The PDK used here is IHP SG13G2 with a modified .lib file: the timing, capacitance and power values were changed, while the .lef, .gds and wire RC files are unchanged. All results below are for the modified .lib, and differ from what the original PDK gives.

`config.mk`:
```
export PLATFORM = ihp-sg13g2
export DESIGN_NAME = repne_cmps_sequencer_wb_flat
export DESIGN_NICKNAME = d
export VERILOG_FILES = /design/src/rtl/repne_cmps_sequencer_wb_if.sv /design/src/rtl/repne_cmps_sequencer_wb.sv /design/src/flat_wrapper.sv
export SDC_FILE = /design/constraint.sdc
export NUM_CORES = 1
export LEC_CHECK = 0
export BUFFER_PORTS_ARGS = -buffer_cell sg13g2_buf_1
export CORE_MARGIN = 24
export CORE_UTILIZATION = 40
export CTS_BUF_LIST = sg13g2_buf_8 sg13g2_buf_16
export DETAILED_ROUTE_END_ITERATION = 7
export LIB_FILES = /design/modified/sg13g2_stdcell_typ_1p20V_25C.lib
export PLACE_DENSITY = 0.61
export SLEW_MARGIN = 20
export SYNTH_ARGS = -nofsm -noshare
export SYNTH_HDL_FRONTEND = slang
export SYNTH_SLANG_ARGS = --single-unit
```
`constraint.sdc`:
```
create_clock -name CLK -period 1.6 [get_ports CLK]
set_clock_uncertainty 0.1 [all_clocks]
set_input_delay 0.24 -clock CLK [delete_from_list [all_inputs] [get_ports CLK]]
set_output_delay 0.24 -clock CLK [all_outputs]
set_load 0.05 [all_outputs]
```
`src/rtl/repne_cmps_sequencer_wb_if.sv`:
```
// Handshake and data bundle between writeback control and the
// REPNE CMPS sequencer.
interface repne_cmps_sequencer_wb_if #(
    parameter int COUNT_W = 32
);
    logic               start;
    logic [COUNT_W-1:0] init_count;
    logic [COUNT_W-1:0] init_esi;
    logic [COUNT_W-1:0] init_edi;
    logic [1:0]         size;
    logic               df;
    logic               cmp_done;
    logic               zf;
    logic               stall_in;
    logic               busy;
    logic               first_uop;
    logic               second_uop;
    logic [COUNT_W-1:0] count;
    logic [COUNT_W-1:0] esi;
    logic [COUNT_W-1:0] edi;
    logic               ld_gpr;
    logic               terminate;
    logic               ld_eip;

    modport master (
        output start, init_count, init_esi, init_edi,
        output size, df, cmp_done, zf, stall_in,
        input  busy, first_uop, second_uop,
        input  count, esi, edi,
        input  ld_gpr, terminate, ld_eip
    );

    modport slave (
        input  start, init_count, init_esi, init_edi,
        input  size, df, cmp_done, zf, stall_in,
        output busy, first_uop, second_uop,
        output count, esi, edi,
        output ld_gpr, terminate, ld_eip
    );
endinterface

```
`src/rtl/repne_cmps_sequencer_wb.sv`:
```
// REPNE CMPS repeat sequencer at writeback: issues the two CMPS
// micro-ops per iteration, walks ECX/ESI/EDI and ends on ZF or ECX==0.
module repne_cmps_sequencer_wb #(
    parameter int COUNT_W = 32
) (
    input logic                       CLK,
    input logic                       CLR,
    repne_cmps_sequencer_wb_if.slave  bus
);
    localparam logic [2:0] S_IDLE = 3'd0;
    localparam logic [2:0] S_UOP1 = 3'd1;
    localparam logic [2:0] S_UOP2 = 3'd2;
    localparam logic [2:0] S_WAIT = 3'd3;
    localparam logic [2:0] S_DONE = 3'd4;

    logic [2:0]         state_q, state_d;
    logic [COUNT_W-1:0] count_q, count_d;
    logic [COUNT_W-1:0] esi_q, esi_d;
    logic [COUNT_W-1:0] edi_q, edi_d;
    logic               ld_gpr_q, ld_gpr_d;
    logic [COUNT_W-1:0] step;
    logic [COUNT_W-1:0] count_dec;

    always_comb begin
        unique case (bus.size)
            2'd0:    step = COUNT_W'(1);
            2'd1:    step = COUNT_W'(2);
            default: step = COUNT_W'(4);
        endcase
    end

    assign count_dec = count_q - COUNT_W'(1);

    always_comb begin
        state_d  = state_q;
        count_d  = count_q;
        esi_d    = esi_q;
        edi_d    = edi_q;
        ld_gpr_d = ld_gpr_q;
        // A stall freezes everything, including a pending ld_gpr.
        if (!bus.stall_in) begin
            ld_gpr_d = 1'b0;
            unique case (state_q)
                S_IDLE: begin
                    if (bus.start) begin
                        count_d = bus.init_count;
                        esi_d   = bus.init_esi;
                        edi_d   = bus.init_edi;
                        state_d = (bus.init_count == '0) ? S_DONE : S_UOP1;
                    end
                end
                S_UOP1: state_d = S_UOP2;
                S_UOP2: state_d = S_WAIT;
                S_WAIT: begin
                    if (bus.cmp_done) begin
                        count_d  = count_dec;
                        esi_d    = bus.df ? esi_q - step : esi_q + step;
                        edi_d    = bus.df ? edi_q - step : edi_q + step;
                        ld_gpr_d = 1'b1;
                        state_d  = (bus.zf || count_dec == '0) ? S_DONE
                                                               : S_UOP1;
                    end
                end
                S_DONE:  state_d = S_IDLE;
                default: state_d = S_IDLE;
            endcase
        end
    end

    always_ff @(posedge CLK) begin
        if (CLR) begin
            state_q  <= S_IDLE;
            count_q  <= '0;
            esi_q    <= '0;
            edi_q    <= '0;
            ld_gpr_q <= 1'b0;
        end else begin
            state_q  <= state_d;
            count_q  <= count_d;
            esi_q    <= esi_d;
            edi_q    <= edi_d;
            ld_gpr_q <= ld_gpr_d;
        end
    end

    assign bus.busy       = (state_q != S_IDLE);
    assign bus.first_uop  = (state_q == S_UOP1);
    assign bus.second_uop = (state_q == S_UOP2);
    assign bus.terminate  = (state_q == S_DONE);
    assign bus.ld_eip     = (state_q == S_DONE);
    assign bus.ld_gpr     = ld_gpr_q;
    assign bus.count      = count_q;
    assign bus.esi        = esi_q;
    assign bus.edi        = edi_q;
endmodule

```
`src/flat_wrapper.sv`:
```
// flat-port wrapper written by rule: the top's interface ports become plain ports
module repne_cmps_sequencer_wb_flat 
#(
    parameter int COUNT_W = 32
)
  (CLK, CLR, bus_start, bus_init_count, bus_init_esi, bus_init_edi, bus_size, bus_df, bus_cmp_done, bus_zf, bus_stall_in, bus_busy, bus_first_uop, bus_second_uop, bus_count, bus_esi, bus_edi, bus_ld_gpr, bus_terminate, bus_ld_eip);
  repne_cmps_sequencer_wb_if #(.COUNT_W(COUNT_W)) bus_i ();
  input logic CLK;
  input logic CLR;
  input wire logic [$bits(bus_i.start)-1:0] bus_start;
  input wire logic [$bits(bus_i.init_count)-1:0] bus_init_count;
  input wire logic [$bits(bus_i.init_esi)-1:0] bus_init_esi;
  input wire logic [$bits(bus_i.init_edi)-1:0] bus_init_edi;
  input wire logic [$bits(bus_i.size)-1:0] bus_size;
  input wire logic [$bits(bus_i.df)-1:0] bus_df;
  input wire logic [$bits(bus_i.cmp_done)-1:0] bus_cmp_done;
  input wire logic [$bits(bus_i.zf)-1:0] bus_zf;
  input wire logic [$bits(bus_i.stall_in)-1:0] bus_stall_in;
  output wire logic [$bits(bus_i.busy)-1:0] bus_busy;
  output wire logic [$bits(bus_i.first_uop)-1:0] bus_first_uop;
  output wire logic [$bits(bus_i.second_uop)-1:0] bus_second_uop;
  output wire logic [$bits(bus_i.count)-1:0] bus_count;
  output wire logic [$bits(bus_i.esi)-1:0] bus_esi;
  output wire logic [$bits(bus_i.edi)-1:0] bus_edi;
  output wire logic [$bits(bus_i.ld_gpr)-1:0] bus_ld_gpr;
  output wire logic [$bits(bus_i.terminate)-1:0] bus_terminate;
  output wire logic [$bits(bus_i.ld_eip)-1:0] bus_ld_eip;
  assign bus_i.start = bus_start;
  assign bus_i.init_count = bus_init_count;
  assign bus_i.init_esi = bus_init_esi;
  assign bus_i.init_edi = bus_init_edi;
  assign bus_i.size = bus_size;
  assign bus_i.df = bus_df;
  assign bus_i.cmp_done = bus_cmp_done;
  assign bus_i.zf = bus_zf;
  assign bus_i.stall_in = bus_stall_in;
  assign bus_busy = bus_i.busy;
  assign bus_first_uop = bus_i.first_uop;
  assign bus_second_uop = bus_i.second_uop;
  assign bus_count = bus_i.count;
  assign bus_esi = bus_i.esi;
  assign bus_edi = bus_i.edi;
  assign bus_ld_gpr = bus_i.ld_gpr;
  assign bus_terminate = bus_i.terminate;
  assign bus_ld_eip = bus_i.ld_eip;
  repne_cmps_sequencer_wb #(.COUNT_W(COUNT_W)) u_core (.CLK(CLK), .CLR(CLR), .bus(bus_i));
endmodule
```
`ihp-sg13g2_excerpts/config.mk`:
```
# Excerpt of ihp-sg13g2/config.mk
# A value set with ?= is a default, which the design's own settings replace.
export DONT_USE_CELLS += \
sg13g2_lgcp_1 \
sg13g2_sighold \
sg13g2_slgcp_1 \
sg13g2_dfrbp_2
export CORE_MARGIN ?= 17.5
export PLACE_DENSITY ?= 0.65
export MIN_ROUTING_LAYER    ?= Metal2
export MAX_ROUTING_LAYER    ?= Metal5
```
`ihp-sg13g2_excerpts/tech.lef`:
```
# Excerpt of ihp-sg13g2/lef/sg13g2_tech.lef
LAYER Metal2
  TYPE ROUTING ;
  DIRECTION VERTICAL ;
  PITCH 0.48 ;
  WIDTH 0.20 ;
END Metal2
LAYER Metal3
  TYPE ROUTING ;
  DIRECTION HORIZONTAL ;
  PITCH 0.42 ;
  WIDTH 0.20 ;
END Metal3
LAYER Metal4
  TYPE ROUTING ;
  DIRECTION VERTICAL ;
  PITCH 0.48 ;
  WIDTH 0.20 ;
END Metal4
LAYER Metal5
  TYPE ROUTING ;
  DIRECTION HORIZONTAL ;
  PITCH 0.42 ;
  WIDTH 0.20 ;
END Metal5
# Excerpt of ihp-sg13g2/lef/sg13g2_stdcell.lef
SITE CoreSite
  CLASS CORE ;
  SIZE 0.48 BY 3.78 ;
END CoreSite
```
`ihp-sg13g2_excerpts/setRC.tcl`:
```
# Excerpt of ihp-sg13g2/setRC.tcl
# Resistance in kohm and capacitance in pF, per um of wire. Final timing uses extracted values instead.
set_layer_rc -layer Metal2 -resistance 2.53519E-03 -capacitance 1.69121E-04
set_layer_rc -layer Metal3 -resistance 1.54329E-03 -capacitance 1.82832E-04
set_layer_rc -layer Metal4 -resistance 6.31424E-04 -capacitance 1.66454E-04
set_layer_rc -layer Metal5 -resistance 6.84051E-04 -capacitance 8.57431E-05
set_wire_rc -signal -resistance 2.07259E-03 -capacitance 1.73072E-04
set_wire_rc -clock -resistance 2.48603E-03 -capacitance 1.44812E-04
```
`ihp-sg13g2_excerpts/modified/cells.lib`:
```
/* modified .lib (not the original values) */
/* An excerpt, not the whole library; the values are the modified ones that the flow read. Cells:
   for some kinds of gate, the type with the most instances after synthesis of run 1. Some cells of
   the worst setup path after layout of run 1 are included. Delay tables are given for some arcs of
   that path, cut to the rows and columns near its slews and loads. Of an arc's conditions, only
   those that set its delay on the path are kept. The other tables are samples, cut to their first
   index points. Other cells, attributes and tables are omitted. */
/* /design/modified/sg13g2_stdcell_typ_1p20V_25C.lib (modified) */
library (sg13g2_stdcell_typ_1p20V_25C) {
  delay_model : table_lookup;
  capacitive_load_unit (1,pf);
  leakage_power_unit : "1pW";
  time_unit : "1ns";
  voltage_unit : "1V";
  nom_voltage : 1.2;
  power_lut_template (POWER_7x7ds1) {
    variable_1 : input_transition_time;
    variable_2 : total_output_net_capacitance;
  }
  lu_table_template (TIMING_DELAY_7x7ds1) {
    variable_1 : input_net_transition;
    variable_2 : total_output_net_capacitance;
  }
  power_lut_template (passive_POWER_7x1ds1) {
    variable_1 : input_transition_time;
  }
  cell (sg13g2_a21oi_1) {
    area : 9.072;
    cell_leakage_power : 113.332;
    pin (Y) {
      direction : "output";
      function : "!((A1*A2)+B1)";
    }
    pin (A1) {
      direction : "input";
      capacitance : 0.00370712;
    }
    pin (A2) {
      direction : "input";
      capacitance : 0.00375087;
    }
    pin (B1) {
      direction : "input";
      capacitance : 0.0035403;
    }
  }
  cell (sg13g2_a22oi_1) {
    area : 10.8486;
    pin (Y) {
      direction : "output";
      function : "!((A1*A2)+(B1*B2))";
      timing () {
        related_pin : "B1";
        timing_sense : negative_unate;
        timing_type : combinational;
        when : "(A1 * !A2)";
        cell_rise (TIMING_DELAY_7x7ds1) {
          index_1 ("0.0186, 0.0966, 0.174");
          index_2 ("0.001, 0.0234, 0.039");
          values ( \
            "0.0410488, 0.136285, 0.20123", \
            "0.0630674, 0.162163, 0.227309", \
            "0.0780862, 0.186936, 0.252608" \
          );
        }
      }
    }
    pin (A1) {
      direction : "input";
      capacitance : 0.00381744;
    }
    pin (A2) {
      direction : "input";
      capacitance : 0.0038077;
    }
    pin (B1) {
      direction : "input";
      capacitance : 0.00373658;
    }
    pin (B2) {
      direction : "input";
      capacitance : 0.00370893;
    }
  }
  cell (sg13g2_and2_1) {
    area : 9.072;
    cell_leakage_power : 216.048;
    pin (X) {
      direction : "output";
      function : "(A*B)";
      timing () {
        related_pin : "A";
        timing_sense : positive_unate;
        timing_type : combinational;
        cell_rise (TIMING_DELAY_7x7ds1) {
          index_1 ("0.0186, 0.0966, 0.174");
          index_2 ("0.001, 0.0234, 0.039");
          values ( \
            "0.0550269, 0.112118, 0.148392", \
            "0.0817444, 0.139643, 0.175854", \
            "0.0992771, 0.157862, 0.19426" \
          );
        }
      }
    }
    pin (A) {
      direction : "input";
      capacitance : 0.00312735;
    }
    pin (B) {
      direction : "input";
      capacitance : 0.00311943;
    }
  }
  cell (sg13g2_buf_1) {
    area : 7.2576;
    cell_leakage_power : 168.785;
    pin (X) {
      direction : "output";
      function : "A";
      internal_power () {
        related_pin : "A";
        rise_power (POWER_7x7ds1) {
          index_1 ("0.0186, 0.0966");
          index_2 ("0.001, 0.0234, 0.039");
          values ( \
            "0.00588585, 0.00630815, 0.00629731", \
            "0.00560634, 0.00595248, 0.00603159" \
          );
        }
      }
    }
    pin (A) {
      direction : "input";
      capacitance : 0.002535;
    }
  }
  cell (sg13g2_buf_2) {
    area : 9.072;
    pin (X) {
      direction : "output";
      function : "A";
      timing () {
        related_pin : "A";
        timing_sense : positive_unate;
        timing_type : combinational;
        cell_rise (TIMING_DELAY_7x7ds1) {
          index_1 ("0.0186, 0.0966, 0.174");
          index_2 ("0.001, 0.0468, 0.078");
          values ( \
            "0.035323, 0.0795073, 0.107079", \
            "0.0589103, 0.103775, 0.131317", \
            "0.0741718, 0.11997, 0.147554" \
          );
        }
      }
    }
    pin (A) {
      direction : "input";
      capacitance : 0.00293357;
    }
  }
  cell (sg13g2_dfrbpq_1) {
    area : 48.9888;
    cell_leakage_power : 709.617;
    pin (Q) {
      direction : "output";
      function : "IQ";
    }
    pin (CLK) {
      direction : "input";
      capacitance : 0.0026312;
      internal_power () {
        rise_power (passive_POWER_7x1ds1) {
          index_1 ("0.0186, 0.0966, 0.174");
          values ( \
            "0.0130352, 0.0125794, 0.0126105" \
          );
        }
      }
    }
    pin (D) {
      direction : "input";
      capacitance : 0.00134864;
    }
    pin (RESET_B) {
      direction : "input";
      capacitance : 0.00483233;
    }
    ff (IQ,IQN) {
      clear : "RESET_B'";
      clocked_on : "CLK";
      next_state : "D";
    }
  }
  cell (sg13g2_dfrbpq_2) {
    area : 50.8032;
    pin (Q) {
      direction : "output";
      function : "IQ";
      timing () {
        related_pin : "CLK";
        timing_sense : non_unate;
        timing_type : rising_edge;
        cell_rise (TIMING_DELAY_7x7ds1) {
          index_1 ("0.0186, 0.0966");
          index_2 ("0.001, 0.0468, 0.078");
          values ( \
            "0.16078, 0.229675, 0.271492", \
            "0.196827, 0.265714, 0.307499" \
          );
        }
      }
    }
    pin (CLK) {
      direction : "input";
      capacitance : 0.00264011;
    }
    pin (D) {
      direction : "input";
      capacitance : 0.00135212;
    }
    pin (RESET_B) {
      direction : "input";
      capacitance : 0.00487418;
    }
    ff (IQ,IQN) {
      clear : "RESET_B'";
      clocked_on : "CLK";
      next_state : "D";
    }
  }
  cell (sg13g2_inv_1) {
    area : 5.4432;
    cell_leakage_power : 90.7246;
    pin (Y) {
      direction : "output";
      function : "!(A)";
      timing () {
        related_pin : "A";
        timing_sense : negative_unate;
        timing_type : combinational;
        cell_rise (TIMING_DELAY_7x7ds1) {
          index_1 ("0.0186, 0.0966, 0.174");
          index_2 ("0.001, 0.0234");
          values ( \
            "0.0162461, 0.0670686", \
            "0.0314684, 0.100629", \
            "0.0390728, 0.127214" \
          );
        }
      }
    }
    pin (A) {
      direction : "input";
      capacitance : 0.00318287;
    }
  }
  cell (sg13g2_mux2_1) {
    area : 18.144;
    cell_leakage_power : 305.46;
    pin (X) {
      direction : "output";
      function : "(!S*A0)+(S*A1)";
      timing () {
        related_pin : "S";
        timing_sense : positive_unate;
        timing_type : combinational;
        when : "(!A0 * A1)";
        cell_fall (TIMING_DELAY_7x7ds1) {
          index_1 ("0.0186, 0.0966, 0.174");
          index_2 ("0.001, 0.0234, 0.039");
          values ( \
            "0.107149, 0.172362, 0.208084", \
            "0.137333, 0.202772, 0.238861", \
            "0.159081, 0.225852, 0.262146" \
          );
        }
      }
      timing () {
        related_pin : "S";
        timing_sense : negative_unate;
        timing_type : combinational;
        when : "(A0 * !A1)";
        cell_fall (TIMING_DELAY_7x7ds1) {
          index_1 ("0.0186, 0.0966, 0.174");
          index_2 ("0.001, 0.0234, 0.039");
          values ( \
            "0.137221, 0.202637, 0.238403", \
            "0.170272, 0.235617, 0.271504", \
            "0.191333, 0.256561, 0.292595" \
          );
        }
      }
    }
    pin (A0) {
      direction : "input";
      capacitance : 0.00364252;
    }
    pin (A1) {
      direction : "input";
      capacitance : 0.00377884;
    }
    pin (S) {
      direction : "input";
      capacitance : 0.00661591;
    }
  }
  cell (sg13g2_nand2_1) {
    area : 7.2576;
    cell_leakage_power : 83.683;
    pin (Y) {
      direction : "output";
      function : "!(A*B)";
    }
    pin (A) {
      direction : "input";
      capacitance : 0.00317452;
    }
    pin (B) {
      direction : "input";
      capacitance : 0.00327593;
    }
  }
  cell (sg13g2_nand4_1) {
    area : 10.8864;
    pin (Y) {
      direction : "output";
      function : "!(A*B*C*D)";
      timing () {
        related_pin : "B";
        timing_sense : negative_unate;
        timing_type : combinational;
        cell_fall (TIMING_DELAY_7x7ds1) {
          index_1 ("0.0186, 0.0966");
          index_2 ("0.001, 0.0234");
          values ( \
            "0.0505685, 0.176931", \
            "0.0689442, 0.19967" \
          );
        }
      }
    }
    pin (A) {
      direction : "input";
      capacitance : 0.00315813;
    }
    pin (B) {
      direction : "input";
      capacitance : 0.00331137;
    }
    pin (C) {
      direction : "input";
      capacitance : 0.00333198;
    }
    pin (D) {
      direction : "input";
      capacitance : 0.00329927;
    }
  }
  cell (sg13g2_nor2_1) {
    area : 7.2576;
    cell_leakage_power : 106.971;
    pin (Y) {
      direction : "output";
      function : "!(A+B)";
    }
    pin (A) {
      direction : "input";
      capacitance : 0.00288865;
    }
    pin (B) {
      direction : "input";
      capacitance : 0.00277311;
    }
  }
  cell (sg13g2_nor2b_2) {
    area : 12.7008;
    pin (Y) {
      direction : "output";
      function : "!(A+!B_N)";
      timing () {
        related_pin : "B_N";
        timing_sense : positive_unate;
        timing_type : combinational;
        cell_rise (TIMING_DELAY_7x7ds1) {
          index_1 ("0.0186, 0.0966");
          index_2 ("0.001, 0.0468");
          values ( \
            "0.0871986, 0.23752", \
            "0.129408, 0.279861" \
          );
        }
      }
    }
    pin (A) {
      direction : "input";
      capacitance : 0.00538807;
    }
    pin (B_N) {
      direction : "input";
      capacitance : 0.00254645;
    }
  }
  cell (sg13g2_o21ai_1) {
    area : 9.072;
    cell_leakage_power : 172.23;
    pin (Y) {
      direction : "output";
      function : "!((A1+A2)*B1)";
      timing () {
        related_pin : "A1";
        timing_sense : negative_unate;
        timing_type : combinational;
        cell_fall (TIMING_DELAY_7x7ds1) {
          index_1 ("0.0186, 0.0966");
          index_2 ("0.001, 0.0234, 0.039");
          values ( \
            "0.0389279, 0.118763, 0.173121", \
            "0.0614982, 0.148306, 0.203057" \
          );
        }
      }
      internal_power () {
        related_pin : "B1";
        rise_power (POWER_7x7ds1) {
          index_1 ("0.0186, 0.0966, 0.174");
          index_2 ("0.001, 0.0234");
          values ( \
            "0.00291718, 0.00380181", \
            "0.002653, 0.00339524", \
            "0.00290841, 0.00314607" \
          );
        }
      }
    }
    pin (A1) {
      direction : "input";
      capacitance : 0.00310183;
    }
    pin (A2) {
      direction : "input";
      capacitance : 0.00307335;
    }
    pin (B1) {
      direction : "input";
      capacitance : 0.00295286;
    }
  }
  cell (sg13g2_or2_1) {
    area : 9.072;
    cell_leakage_power : 213.705;
    pin (X) {
      direction : "output";
      function : "(A+B)";
      timing () {
        related_pin : "A";
        timing_sense : positive_unate;
        timing_type : combinational;
        cell_rise (TIMING_DELAY_7x7ds1) {
          index_1 ("0.0186, 0.0966");
          index_2 ("0.001, 0.0234");
          values ( \
            "0.0349474, 0.0758514", \
            "0.0579888, 0.0992174" \
          );
        }
      }
    }
    pin (A) {
      direction : "input";
      capacitance : 0.00288844;
    }
    pin (B) {
      direction : "input";
      capacitance : 0.00268763;
    }
  }
  cell (sg13g2_tiehi) {
    area : 7.2576;
    cell_leakage_power : 75.4859;
    pin (L_HI) {
      direction : "output";
      function : "1";
    }
  }
  cell (sg13g2_xnor2_1) {
    area : 14.5152;
    cell_leakage_power : 186.976;
    pin (Y) {
      direction : "output";
      function : "!(A^B)";
      timing () {
        related_pin : "A";
        timing_sense : non_unate;
        timing_type : combinational;
        cell_rise (TIMING_DELAY_7x7ds1) {
          index_1 ("0.0186, 0.0966, 0.174");
          index_2 ("0.001, 0.0234, 0.039");
          values ( \
            "0.0440608, 0.150996, 0.223841", \
            "0.0663696, 0.177052, 0.250192", \
            "0.0802282, 0.199557, 0.273329" \
          );
        }
      }
    }
    pin (A) {
      direction : "input";
      capacitance : 0.00573423;
    }
    pin (B) {
      direction : "input";
      capacitance : 0.00519008;
    }
  }
}
```
# results with the modified .lib
Yosys cells after proc, flatten, opt, wreduce, memory -nomap -nowiden

Cells that the tools add are included.

Flip-flop bits (word level): 100
Bits in latches: 0
Bits in writable memories: 0
ROM bits: 0
Input port bits: 105
Output and inout bits: 102
Logic and storage cells: 46
Memories kept: 0

Add/subtract/negate cells: 5
$mul: 0
Div/mod/pow operators: 0
Magnitude comparators: 0
Equal/unequal tests: 7
Shift-type cells: 0
Muxes and demuxes: 19
Bitwise logic cells: 1
Reduce and logical (&&, ||, !) cells: 9

Operator list:

| kind                  | number |
|---|---|
| $mux 32               | 8 |
| $pmux 32 s2           | 3 |
| $add 32x3->32         | 2 |
| $logic_not 32->1      | 2 |
| $sub 32x3->32         | 2 |
| $sub 32x1->32 const B | 1 |
| $mux 3                | 4 |
| $pmux 3 s4            | 1 |
| $eq 3x2->1 const B    | 2 |
| $pmux 3 s2            | 1 |
| $ne 2x2->1 const B    | 2 |
| $reduce_and 4->1      | 1 |
| $eq 3x1->1 const B    | 1 |
| $eq 3x3->1 const B    | 1 |
| $logic_not 3->1       | 1 |
| $reduce_and 3->1      | 1 |
| $reduce_bool 3->1     | 1 |
| $eq 2x1->1 const B    | 1 |
| $logic_not 2->1       | 1 |
| $mux 1                | 2 |
| $reduce_bool 2->1     | 1 |
| $logic_or 1x1->1      | 1 |
| $not 1->1             | 1 |

Longest topological paths before layout

Gate-level depths: netlist of run 1.

Depth in word-level cells: 6
Gate-level depth with buffers: 13

Worst setup path after synthesis of run 1

No wires, ideal clock.

Path kind: reg-to-reg
Start: register u_core.esi_q[0], in the netlist u_core.bus.esi[0]
End: register u_core.esi_q[24], in the netlist u_core.bus.esi[24]
Arrival: 1.403 ns
Path slack: -0.019 ns
Stages on the path, launching flop included: 12
Buffers on the path: 3
Period minus slack after synthesis: 1.619 ns
Cells stage by stage: dfrbpq_1 buf_4 nor2b_1 o21ai_1 a221oi_1 buf_2 a221oi_1 buf_2 a22oi_1 mux2_1 mux2_1 a21oi_1

Cells in the longest elaborated chain, start to end: 4
Elaborated cells on any way between the ends: 5

Ends and longest elaborated chain:

| item                                                  | line                          | RTL |
|---|---|---|
| start, declared                                       | repne_cmps_sequencer_wb.sv:18 | `logic [COUNT_W-1:0] esi_q, esi_d;` |
| start signal, assigned                                | repne_cmps_sequencer_wb.sv:80 | `esi_q <= esi_d;` |
| $add 32x3->32 / $sub 32x3->32 (equally long branches) | repne_cmps_sequencer_wb.sv:57 | `esi_d = bus.df ? esi_q - step : esi_q + step;` |
| $mux 32 (*)                                           | repne_cmps_sequencer_wb.sv:57 |  |
| $mux 32 (*)                                           | repne_cmps_sequencer_wb.sv:55 | `if (bus.cmp_done) begin` |
| $pmux 32 s2 (*)                                       | repne_cmps_sequencer_wb.sv:43 | `unique case (state_q)` |

Every way passes the cells marked *; elsewhere a longest branch is shown, timed or not. The select of a mux whose other input is x is not followed.
A chain may end at the register's enable or synchronous reset.

Worst setup path in the final report of run 1

Ends and elaborated chain as after synthesis.

The excerpt's cells in the synthesized netlist of run 1

Cells by type:

| library cell     | number | area of all instances (sq um) |
|---|---|---|
| buf_1            | 125    | 907.2 |
| o21ai_1          | 121    | 1097.7 |
| nand2_1          | 113    | 820.1 |
| nor2_1           | 111    | 805.6 |
| dfrbpq_1         | 100    | 4898.9 |
| a21oi_1          | 94     | 852.8 |
| a22oi_1          | 68     | 737.7 |
| nand4_1          | 58     | 631.4 |
| inv_1            | 46     | 250.4 |
| mux2_1           | 45     | 816.5 |
| and2_1           | 28     | 254.0 |
| or2_1            | 20     | 181.4 |
| buf_2            | 17     | 154.2 |
| xnor2_1          | 6      | 87.1 |
| tiehi            | 1      | 7.3 |
| other types (21) | 364    | 4155.0 |
| total            | 1317   | 16657.3 |

Slew, load and delay along the final worst setup path of run 1

Loads are pin plus wire capacitance. Wire resistance can move a delay away from a plain table lookup.

Path kind: reg-to-reg
Clock arrival at the launching flip-flop: 0.1860 ns

Arc by arc:

| library cell | pins     | transitions  | input wire delay (ns) | slew at the input (ns) | load (pF) | cell delay (ns) |
|---|---|---|---|---|---|---|
| dfrbpq_2     | CLK -> Q | rise -> rise | 0.0000                | 0.0171                 | 0.0194    | 0.1877 |
| nor2b_2      | B_N -> Y | rise -> rise | 0.0003                | 0.0497                 | 0.0083    | 0.1280 |
| o21ai_1      | A1 -> Y  | rise -> fall | 0.0001                | 0.0635                 | 0.0174    | 0.1133 |
| buf_2        | A -> X   | fall -> fall | 0.0004                | 0.1030                 | 0.0164    | 0.0757 |
| a221oi_1     | A2 -> Y  | fall -> rise | 0.0003                | 0.0246                 | 0.0055    | 0.1157 |
| buf_2        | A -> X   | rise -> rise | 0.0000                | 0.0975                 | 0.0125    | 0.0703 |
| buf_4        | A -> X   | rise -> rise | 0.0002                | 0.0245                 | 0.0297    | 0.0613 |
| nand4_1      | B -> Y   | rise -> fall | 0.0002                | 0.0283                 | 0.0046    | 0.0734 |
| a22oi_1      | B1 -> Y  | fall -> rise | 0.0000                | 0.0706                 | 0.0137    | 0.1112 |
| mux2_1       | S -> X   | rise -> fall | 0.0002                | 0.1088                 | 0.0079    | 0.1937 |
| mux2_1       | S -> X   | fall -> fall | 0.0001                | 0.0479                 | 0.0044    | 0.1284 |
| a21oi_1      | A1 -> Y  | fall -> rise | 0.0000                | 0.0382                 | 0.0043    | 0.0527 |

Arrival: 1.4994 ns
Data required time: 1.5659 ns
Path slack: 0.0665 ns

# results with the modified .lib
==> impl_metrics.tcl, run 1 <==
set metrics [dict create \
    r2r_cells 11 \
    die_x_um 252 \
    synth.distinct_cells 36 \
    startpoint_type "flop" \
    fin_area_um2 20700 \
    use_metal4 0.000605 \
    dpl_cell_area_um2 19800 \
    syn-cell-area_um2 16700 \
    r2r-end "u_core.bus.esi[24]" \
    powerDensity_nw_per_um2 487 \
    crit_fanout 5 \
    area_growth_pct 24.0 \
    place_congestion 0.559 \
    yosysTopAreaCellShare 0.294 \
    outcome "complete, but fails checks" \
    fmax_mhz 652 \
    r2r-start "u_core.bus.esi[0]" \
    drv_fanout 1 \
    ys_ff_latch 100 \
    grt_pass1_wl_mm 77.2 \
    synth_area_leaders "dfrbpq_1, o21ai_1, buf_1" \
    drt-metal2-wl_mm 24.7 \
    antenna_found_initial 0 \
    slew_headroom 0.879 \
    hold_path.class "in -> reg" \
    cts_buffer_depth 2 \
    routedWlPerCell_um 28.4 \
    drv_slew 0 \
    clk_pin_slew_worst_paths_ns 0.02 \
    yosys_warnings 1 \
    wl_metal3_mm 24.1 \
    ios 207 \
    yosysTopAreaCell "dfrbpq_1" \
    grt-ovfl-total 0 \
    rows 53 \
    start_util 0.408 \
    cts.sinks 100 \
    criticalPathCategory "reg -> reg" \
    drt_first_iter_violations 682 \
    cts_made_buffers 17 \
    seq_area_um2 4900 \
    antennaDiodeCount 0 \
    use_metal3 0.174 \
    whs_endpoint "u_core.bus.esi[21]" \
    use_metal2 0.244 \
    drt_first_pass_iters 5 \
    post-route-period-util 0.958 \
    setup_viol 0 \
    tightestPinTransition_ns 0.302 \
    dp_hpwl_mm 42.1 \
    violations "fanout limit" \
    via_count 11100 \
    finalWirelength_mm 50.8 \
    clockRootBuffer "buf_8" \
    period_minus_slack_ns 1.53 \
    grt_max_degree 17 \
    vias_per_cell 6.22 \
    synthCells 1317 \
    critPathCaptureType "flop" \
    hold_ws_ns 0.101 \
    die_h_um 252 \
    die_area_um2 63500 \
    clock_latency_ns 0.20 \
    cts_max_level 4 \
    final_net_count 1879 \
    maxCapViolations 0 \
    vdd_drop_max_mv 10.3 \
    finalHoldViolCount 0 \
    portBuffers 206 \
    leakagePower_nw 1740 \
    worstPathRequired_ns 1.57 \
    n_fill_cell 2576 \
    synth_top_flop_cell "dfrbpq_1" \
    cp.arrival_ns 1.50 \
    drive_gt1_frac 0.0375 \
    holdPathStages 3 \
    cts_tree "built" \
    multiInputGateArea_um2 10300 \
    regToRegSetupSlack_ns 0.07 \
    syn_avg_cell_area_um2 12.6 \
    drc 0 \
    busiest_layer "Metal2" \
    coreArea_um2 40900 \
    dr_wl_metal4_mm 1.92 \
    antenna_left 0 \
    grt_pass1_vias 11100 \
    synth-seq-area-share 0.294 \
    grt.total_usage 0.103 \
    n_tap_cell 0 \
    hold_start "bus_init_esi[21]" \
]
[metal layers]
metal / part of all wire / vias to the layer above
Metal1: - / 5662
Metal2: 0.49 / 5100
Metal5: 0.00045 / -
Metal4: 0.038 / 2
Metal3: 0.47 / 357
[timing repair]
item,in CTS,in global routing
endpoints found under the setup margin,0,8
hold buffers,0,0
resized for setup,0,3
setup buffers,0,5
[cell usage after synthesis (all sizes together) (45+ instances only)]
cell type  count
a21oi         96
a22oi         68
buf          150
dfrbpq       100
inv           46
mux2          45
nand2        114
nand3         57
nand4         58
nor2         114
nor3          62
o21ai        121
[how the worst max path moves through the flow]
stage	from	to	slack (ns)
3_3_place_gp	bus_size[0]	u_core.bus.esi[22]	0.02
3_5_place_dp	bus_df	u_core.bus.esi[24]	-0.01
4_1_cts	u_core.bus.count[9]	u_core.state_q[2]	0.05
2_1_floorplan	u_core.bus.edi[9]	u_core.bus.edi[27]	0.006
5_1_grt	u_core.bus.count[9]	u_core.bus.count[28]	-0.005
6_report	u_core.bus.esi[0]	u_core.bus.esi[24]	0.07
[placed cells by master (no fill, tap or decap), drive strengths merged]
cell	instances
buf	506
o21ai	121
nand2	114
nor2	114
tiehi	100
dfrbpq	100
a21oi	96
a22oi	68
nor3	62
inv	61
nand4	58
nand3	57
mux2	45
nor4	43
a21o	35
and2	28
and3	27
nand2b	27
a221oi	23
or2	21
or3	20
nor2b	19
or4	14
nand3b	13
and4	9
xnor2	6
[worst max-delay path, stage by stage (launching register included)]
cell and delay [ns]:
dfrbpq_2 0.19, nor2b_2 0.13, o21ai_1 0.11, buf_2 0.08, a221oi_1 0.12, buf_2 0.07
buf_4 0.06, nand4_1 0.07, a22oi_1 0.11, mux2_1 0.19, mux2_1 0.13, a21oi_1 0.05
[report_power, final]
part / switching (W) / internal [W] / total [W]
sequential: 0.000191 / 0.00437 / 0.00457
clock: 0.000899 / 0.00158 / 0.00248
combinational: 0.00190 / 0.00111 / 0.00302
total: 0.00299 / 0.00707 / 0.0101
[cell type report]
| class | instances | area share |
|---|---|---|
| Multi-Input combinational cell | 1020 | 0.501 |
| Sequential cell | 100 | 0.237 |
| Timing Repair Buffer | 489 | 0.175 |
| Clock buffer | 17 | 0.0363 |
| Tie cell | 100 | 0.0351 |
| Inverter | 46 | 0.0121 |
| Clock inverter | 15 | 0.00395 |
[stage by stage]
| stage | power (W) | std cells | setup TNS, ns | utilization | setup slack, ns |
|---|---|---|---|---|---|
| floorplan | 0.00666 | 1416 | 0 | - | 0.00613 |
| global placement | 0.00753 | 1750 | 0 | 0.484 | 0.0197 |
| detailed placement | 0.00755 | 1750 | -0.0135 | 0.484 | -0.0135 |
| CTS | 0.0101 | 1782 | 0 | 0.504 | 0.0532 |
| global route | 0.0105 | 1787 | -0.00532 | 0.506 | -0.00532 |
| finish | 0.0101 | 1787 | 0 | 0.506 | 0.0665 |
[kinds of logic after synthesis]
logic type      after synthesis  share of synthesized area
simple gates                626                      0.356
compound gates              343                      0.210
buf+inv                     196                     0.0857
flops                       100                      0.294
mux                          45                     0.0490
xor+xnor                      6                    0.00523
other cells                   1                   0.000436
[flip-flops by register name (all words and copies together), names as in the netlist]
signal             flops
u_core.bus.edi        32
u_core.bus.esi        32
u_core.bus.ld_gpr      1
u_core.bus.count      32
u_core.state_q         3
No activity file was read; power rests on OpenSTA's default activity.
==> run 2: changes to the inputs <==
--- a/config.mk
+++ b/config.mk
@@ -10,9 +10,10 @@
 export CORE_UTILIZATION = 40
 export CTS_BUF_LIST = sg13g2_buf_8 sg13g2_buf_16
 export DETAILED_ROUTE_END_ITERATION = 7
+export HOLD_SLACK_MARGIN = 0.15
 export LIB_FILES = /design/modified/sg13g2_stdcell_typ_1p20V_25C.lib
 export PLACE_DENSITY = 0.61
-export SLEW_MARGIN = 20
+export SETUP_SLACK_MARGIN = 0.3
 export SYNTH_ARGS = -nofsm -noshare
 export SYNTH_HDL_FRONTEND = slang
 export SYNTH_SLANG_ARGS = --single-unit
# results with the modified .lib
==> run 2 against run 1 <==
  * The flow still finishes with violations (fanout limit)
  * Combinational power up 20%
  * Routed wire length is 7.7% higher
  * Total power increased by 6.3%
  * Critical endpoint unchanged
  * Largest cell class unchanged
==> impl_metrics.tcl, run 2 (synthesis gave the netlist of run 1 again) <==
set metrics [dict create \
    powerDensity_nw_per_um2 456 \
    grt_pass1_vias 11800 \
    startpoint_type "flop" \
    tightestPinTransition_ns 0.302 \
    cts_buffer_depth 2 \
    drt-metal2-wl_mm 26.3 \
    vdd_drop_max_mv 11.4 \
    drt_first_pass_iters 5 \
    antennaDiodeCount 0 \
    rsz0062_at_grt "true" \
    final_cell_mix "buf_1, o21ai_1, tiehi" \
    hold_ws_ns 0.161 \
    area_growth_pct 40.9 \
    final_net_count 2053 \
    drv_slew 0 \
    clock_latency_ns 0.20 \
    grt-ovfl-total 0 \
    vias_per_cell 6.14 \
    drive_gt1_frac 0.159 \
    place_congestion 0.563 \
    post-route-period-util 0.921 \
    n_tap_cell 0 \
    finalWirelength_mm 54.7 \
    violations "fanout limit" \
    maxCapViolations 0 \
    cts_made_buffers 17 \
    cts_tree "built" \
    clk_pin_slew_worst_paths_ns 0.02 \
    cts.sinks 100 \
    final_common_cell "buf_1" \
    antenna_found_initial 0 \
    die_h_um 252 \
    cts_max_level 4 \
    fmax_mhz 678 \
    wl_metal3_mm 25.2 \
    grt_max_degree 17 \
    setup_tns_ns 0 \
    routedWlPerCell_um 27.9 \
    antenna_left 0 \
    clockRootBuffer "buf_8" \
    finalHoldViolCount 0 \
    grt_pass1_wl_mm 81.0 \
    slew_headroom 0.880 \
    worstPathRequired_ns 1.59 \
    ios 207 \
    drt_first_iter_violations 967 \
    hold_path.class "reg -> reg" \
    die_area_um2 63500 \
    drc 0 \
    dp_hpwl_mm 42.1 \
    portBuffers 206 \
    numPlacedInstances 1722 \
    rows 53 \
    grt.total_usage 0.108 \
    period_minus_slack_ns 1.47 \
    criticalPathCategory "reg -> reg" \
    cp.arrival_ns 1.46 \
    layout.cells.non_filler 1961 \
    setup_viol 0 \
    via_count 12000 \
    total_power_w 0.0107 \
    crit_fanout 3 \
    leakagePower_nw 1590 \
    coreArea_um2 40900 \
    drv_fanout 1 \
    outcome "complete, but fails checks" \
    dr_wl_metal4_mm 3.03 \
    critPathCaptureType "flop" \
    die_x_um 252 \
    start_util 0.408 \
]
-- run 2: cell count changes in the layout (fill, tap and decap cells not counted), sizes merged --
cell         before  now
buf             506  626
dlygate4sd3       0   54
-- run 2: critical path: stages (launching register included) --
cell	delay [ns]
dfrbpq_2	0.22
buf_8	0.06
nand3_1	0.07
a21o_1	0.12
a221oi_1	0.13
buf_4	0.09
buf_8	0.04
nand4_1	0.08
a22oi_1	0.10
mux2_1	0.19
mux2_1	0.14
a21oi_1	0.04
-- run 2: cell type report --
type | instances | area [µm²]
inverter | 46 | 252
sequential | 100 | 4990
tie | 100 | 726
clock buffer | 17 | 749
multi-input combinational | 1020 | 10800
timing repair buffer | 663 | 5840
clock inverter | 15 | 81.6
fill | 2394 | 17400
-- run 2: routing by layer --
metal | vias up | GRT usage | share of wire
Metal1 | 5997 | - | -
Metal2 | 5537 | 0.253 | 0.48
Metal3 | 491 | 0.183 | 0.46
Metal4 | 15 | 0.00262 | 0.055
Metal5 | - | 0 | 0.0024
-- run 2: final timing paths --
path / cells past startpoint / endpoint / from / slack (ns)
max reg2reg: 11 / u_core.bus.esi[24] / u_core.bus.esi[2] / 0.13
max: 11 / u_core.bus.esi[24] / u_core.bus.esi[2] / 0.13
min reg2reg: 2 / u_core.bus.ld_gpr / u_core.bus.ld_gpr / 0.16
min: 2 / u_core.bus.ld_gpr / u_core.bus.ld_gpr / 0.16
-- run 2: timing repair --
action,4_1_cts,5_1_grt
gates resized for setup,57,117
endpoints found under the setup margin,89,91
pin swaps,51,102
setup buffers,88,65
endpoints found under the hold margin,51,4
hold buffers,50,4
-- run 2: power breakdown --
group | switching (W) | internal (W) | total, W
Sequential | 0.000207 | 0.00441 | 0.00462
Combinational | 0.00209 | 0.00151 | 0.00361
Clock | 0.000892 | 0.00158 | 0.00247
-- run 2: per-stage QoR --
stage | cell area [µm²] | util | worst slack [ns]
2_1_floorplan | 17700 | - | 0.0947
3_3_place_gp | 19800 | 0.484 | 0.0380
3_5_place_dp | 19800 | 0.484 | 0.00950
4_1_cts | 22400 | 0.549 | 0.183
5_1_grt | 23500 | 0.574 | 0.0662
6_report | 23500 | 0.574 | 0.126
==> run 3: changes to the inputs <==
==> constraint.sdc (replaced) <==
create_clock -name CLK -period 1.7 [get_ports CLK]
set_clock_uncertainty 0.1 [all_clocks]
set_input_delay 0.255 -clock CLK [delete_from_list [all_inputs] [get_ports CLK]]
set_output_delay 0.255 -clock CLK [all_outputs]
set_load 0.05 [all_outputs]
# results with the modified .lib
==> run 3 against run 2 <==
  * The run still ends with fanout limit unresolved
  * Clock power fell by 5%
  * Combinational power shrank 12%
  * Routed wire length shrank 3.2%
  * Highest routed layer unchanged
  * Critical endpoint is now u_core.bus.count[19]
==> impl_metrics.tcl, run 3 (synthesis gave the netlist of run 1 again) <==
set metrics [dict create \
    leakagePower_nw 1650 \
    cp.arrival_ns 1.47 \
    clk_pin_slew_worst_paths_ns 0.02 \
    finalWirelength_mm 52.9 \
    critical_path.top_delay_family "simple AND/OR/NAND/NOR gates" \
    routedWlPerCell_um 28.0 \
    n_tap_cell 0 \
    antennaDiodeCount 0 \
    path_cells "or4_1, nor4_2, buf_2, buf_1, nand2_2, nor2_2, buf_1, buf_1, buf_1, buf_1, buf_1, buf_1, buf_1, o21ai_1, a22oi_1, nor2_1" \
    cts_max_level 4 \
    n_fill_cell 2492 \
    place_congestion 0.550 \
    crit_buf_inv 9 \
    final_net_count 1981 \
    startpoint_type "flop" \
    dp_slack_ns 0.0142 \
    wl_metal3_mm 24.7 \
    drv_fanout 1 \
    setup_viol 0 \
    cts_made_buffers 17 \
    finalHoldViolCount 0 \
    start_util 0.408 \
    powerDensity_nw_per_um2 442 \
    maxCapViolations 0 \
    grt.total_usage 0.104 \
    portBuffers 206 \
    worstPathRequired_ns 1.67 \
    vdd_drop_max_mv 8.75 \
    vias_per_cell 6.17 \
    grt-ovfl-total 0 \
    final_common_cell "buf_1" \
    crit_fanout 4 \
    die_area_um2 63500 \
    fmax_mhz 667 \
    die_h_um 252 \
    cts_tree "built" \
    critPathCaptureType "flop" \
    setup_tns_ns 0 \
    tightestPinTransition_ns 0.303 \
    violations "fanout limit" \
    antenna_found_initial 0 \
    post-route-period-util 0.882 \
    grt_pass1_wl_mm 78.1 \
    fin_ws_ns 0.201 \
    drt_first_pass_iters 5 \
    total_power_w 0.00988 \
    drv_slew 0 \
    drive_gt1_frac 0.120 \
    grt_max_degree 17 \
    rsz0062_at_grt "true" \
    hold_path.class "in -> reg" \
    crit_top_cell "buf_1" \
    rows 53 \
    drt-metal2-wl_mm 25.6 \
    final_cell_mix "buf_1, o21ai_1, nand2_1" \
    dp_hpwl_mm 41.2 \
    criticalPathCategory "reg -> reg" \
    clockRootBuffer "buf_8" \
    period_minus_slack_ns 1.50 \
    critPathMaxStageDelay_ns 0.17 \
    drt_first_iter_violations 801 \
    cp_slowest_cell "dfrbpq_2" \
    grt_pass1_vias 11400 \
    coreArea_um2 40900 \
    antenna_left 0 \
    area_growth_pct 34.3 \
    outcome "complete, but fails checks" \
    cts.sinks 100 \
    ios 207 \
    clock_latency_ns 0.19 \
    dr_wl_metal4_mm 2.57 \
    via_count 11600 \
    drc 0 \
    cts_buffer_depth 2 \
    die_x_um 252 \
    slew_headroom 0.879 \
]
[run 3: cell count changes in the layout (fill, tap and decap cells not counted), sizes merged]
cell         delta
dlygate4sd3    -19
buf            -53
[run 3: area by class of cell]
class	instances	area (µm²)	share of cell area
tie	100	726	0.0324
sequential	100	4990	0.223
clock inverter	15	81.6	0.00365
multi-input combinational	1020	10700	0.477
timing repair buffer	591	4890	0.219
inverter	46	250	0.0112
clock buffer	17	749	0.0335
[run 3: worst reg2reg max path, delay by kind of cell (launching register included)]
kind            cells  stage delay, ns
flops               1            0.17
buf+inv             9            0.45
compound gates      2            0.10
simple gates        5            0.53
[run 3: metal layers]
layer | up-vias | GRT usage | share of wire
Metal1 | 5867 | - | -
Metal2 | 5360 | 0.244 | 0.48
Metal4 | 4 | 0.00195 | 0.048
Metal5 | - | 0 | 0.000095
Metal3 | 418 | 0.177 | 0.47
[run 3: final timing paths]
check                       startpoint                    to  slack, ns  cells after the start
setup / recovery  u_core.bus.count[15]  u_core.bus.count[19]       0.20                     16
hold reg to reg      u_core.bus.ld_gpr     u_core.bus.ld_gpr       0.17                      2
setup reg to reg  u_core.bus.count[15]  u_core.bus.count[19]       0.20                     16
hold / removal                  bus_zf     u_core.state_q[2]       0.16                      3
[run 3: through the flow]
step                      cells  hold slack, ns  cell area (µm²)  utilization
after floorplan            1416           0.224            17600            -
after global placement     1689           0.157            19500        0.476
after detailed placement   1689           0.164            19500        0.476
after CTS                  1808          0.0989            21300        0.522
after global routing       1889           0.147            22400        0.547
final                      1889           0.157            22400        0.547
[run 3: what timing repair did]
| action | in CTS | in global routing |
|---|---|---|
| setup endpoints to repair | 43 | 89 |
| endpoints found under the hold margin | 37 | 1 |
| setup buffers | 53 | 80 |
| pin swaps | 33 | 70 |
| gates resized for setup | 18 | 90 |
| hold buffers | 34 | 1 |
[run 3: power by group]
group | internal [W] | total [W] | switching [W]
Combinational | 0.00128 | 0.00319 | 0.00190
Clock | 0.00149 | 0.00235 | 0.000859
Sequential | 0.00415 | 0.00434 | 0.000193
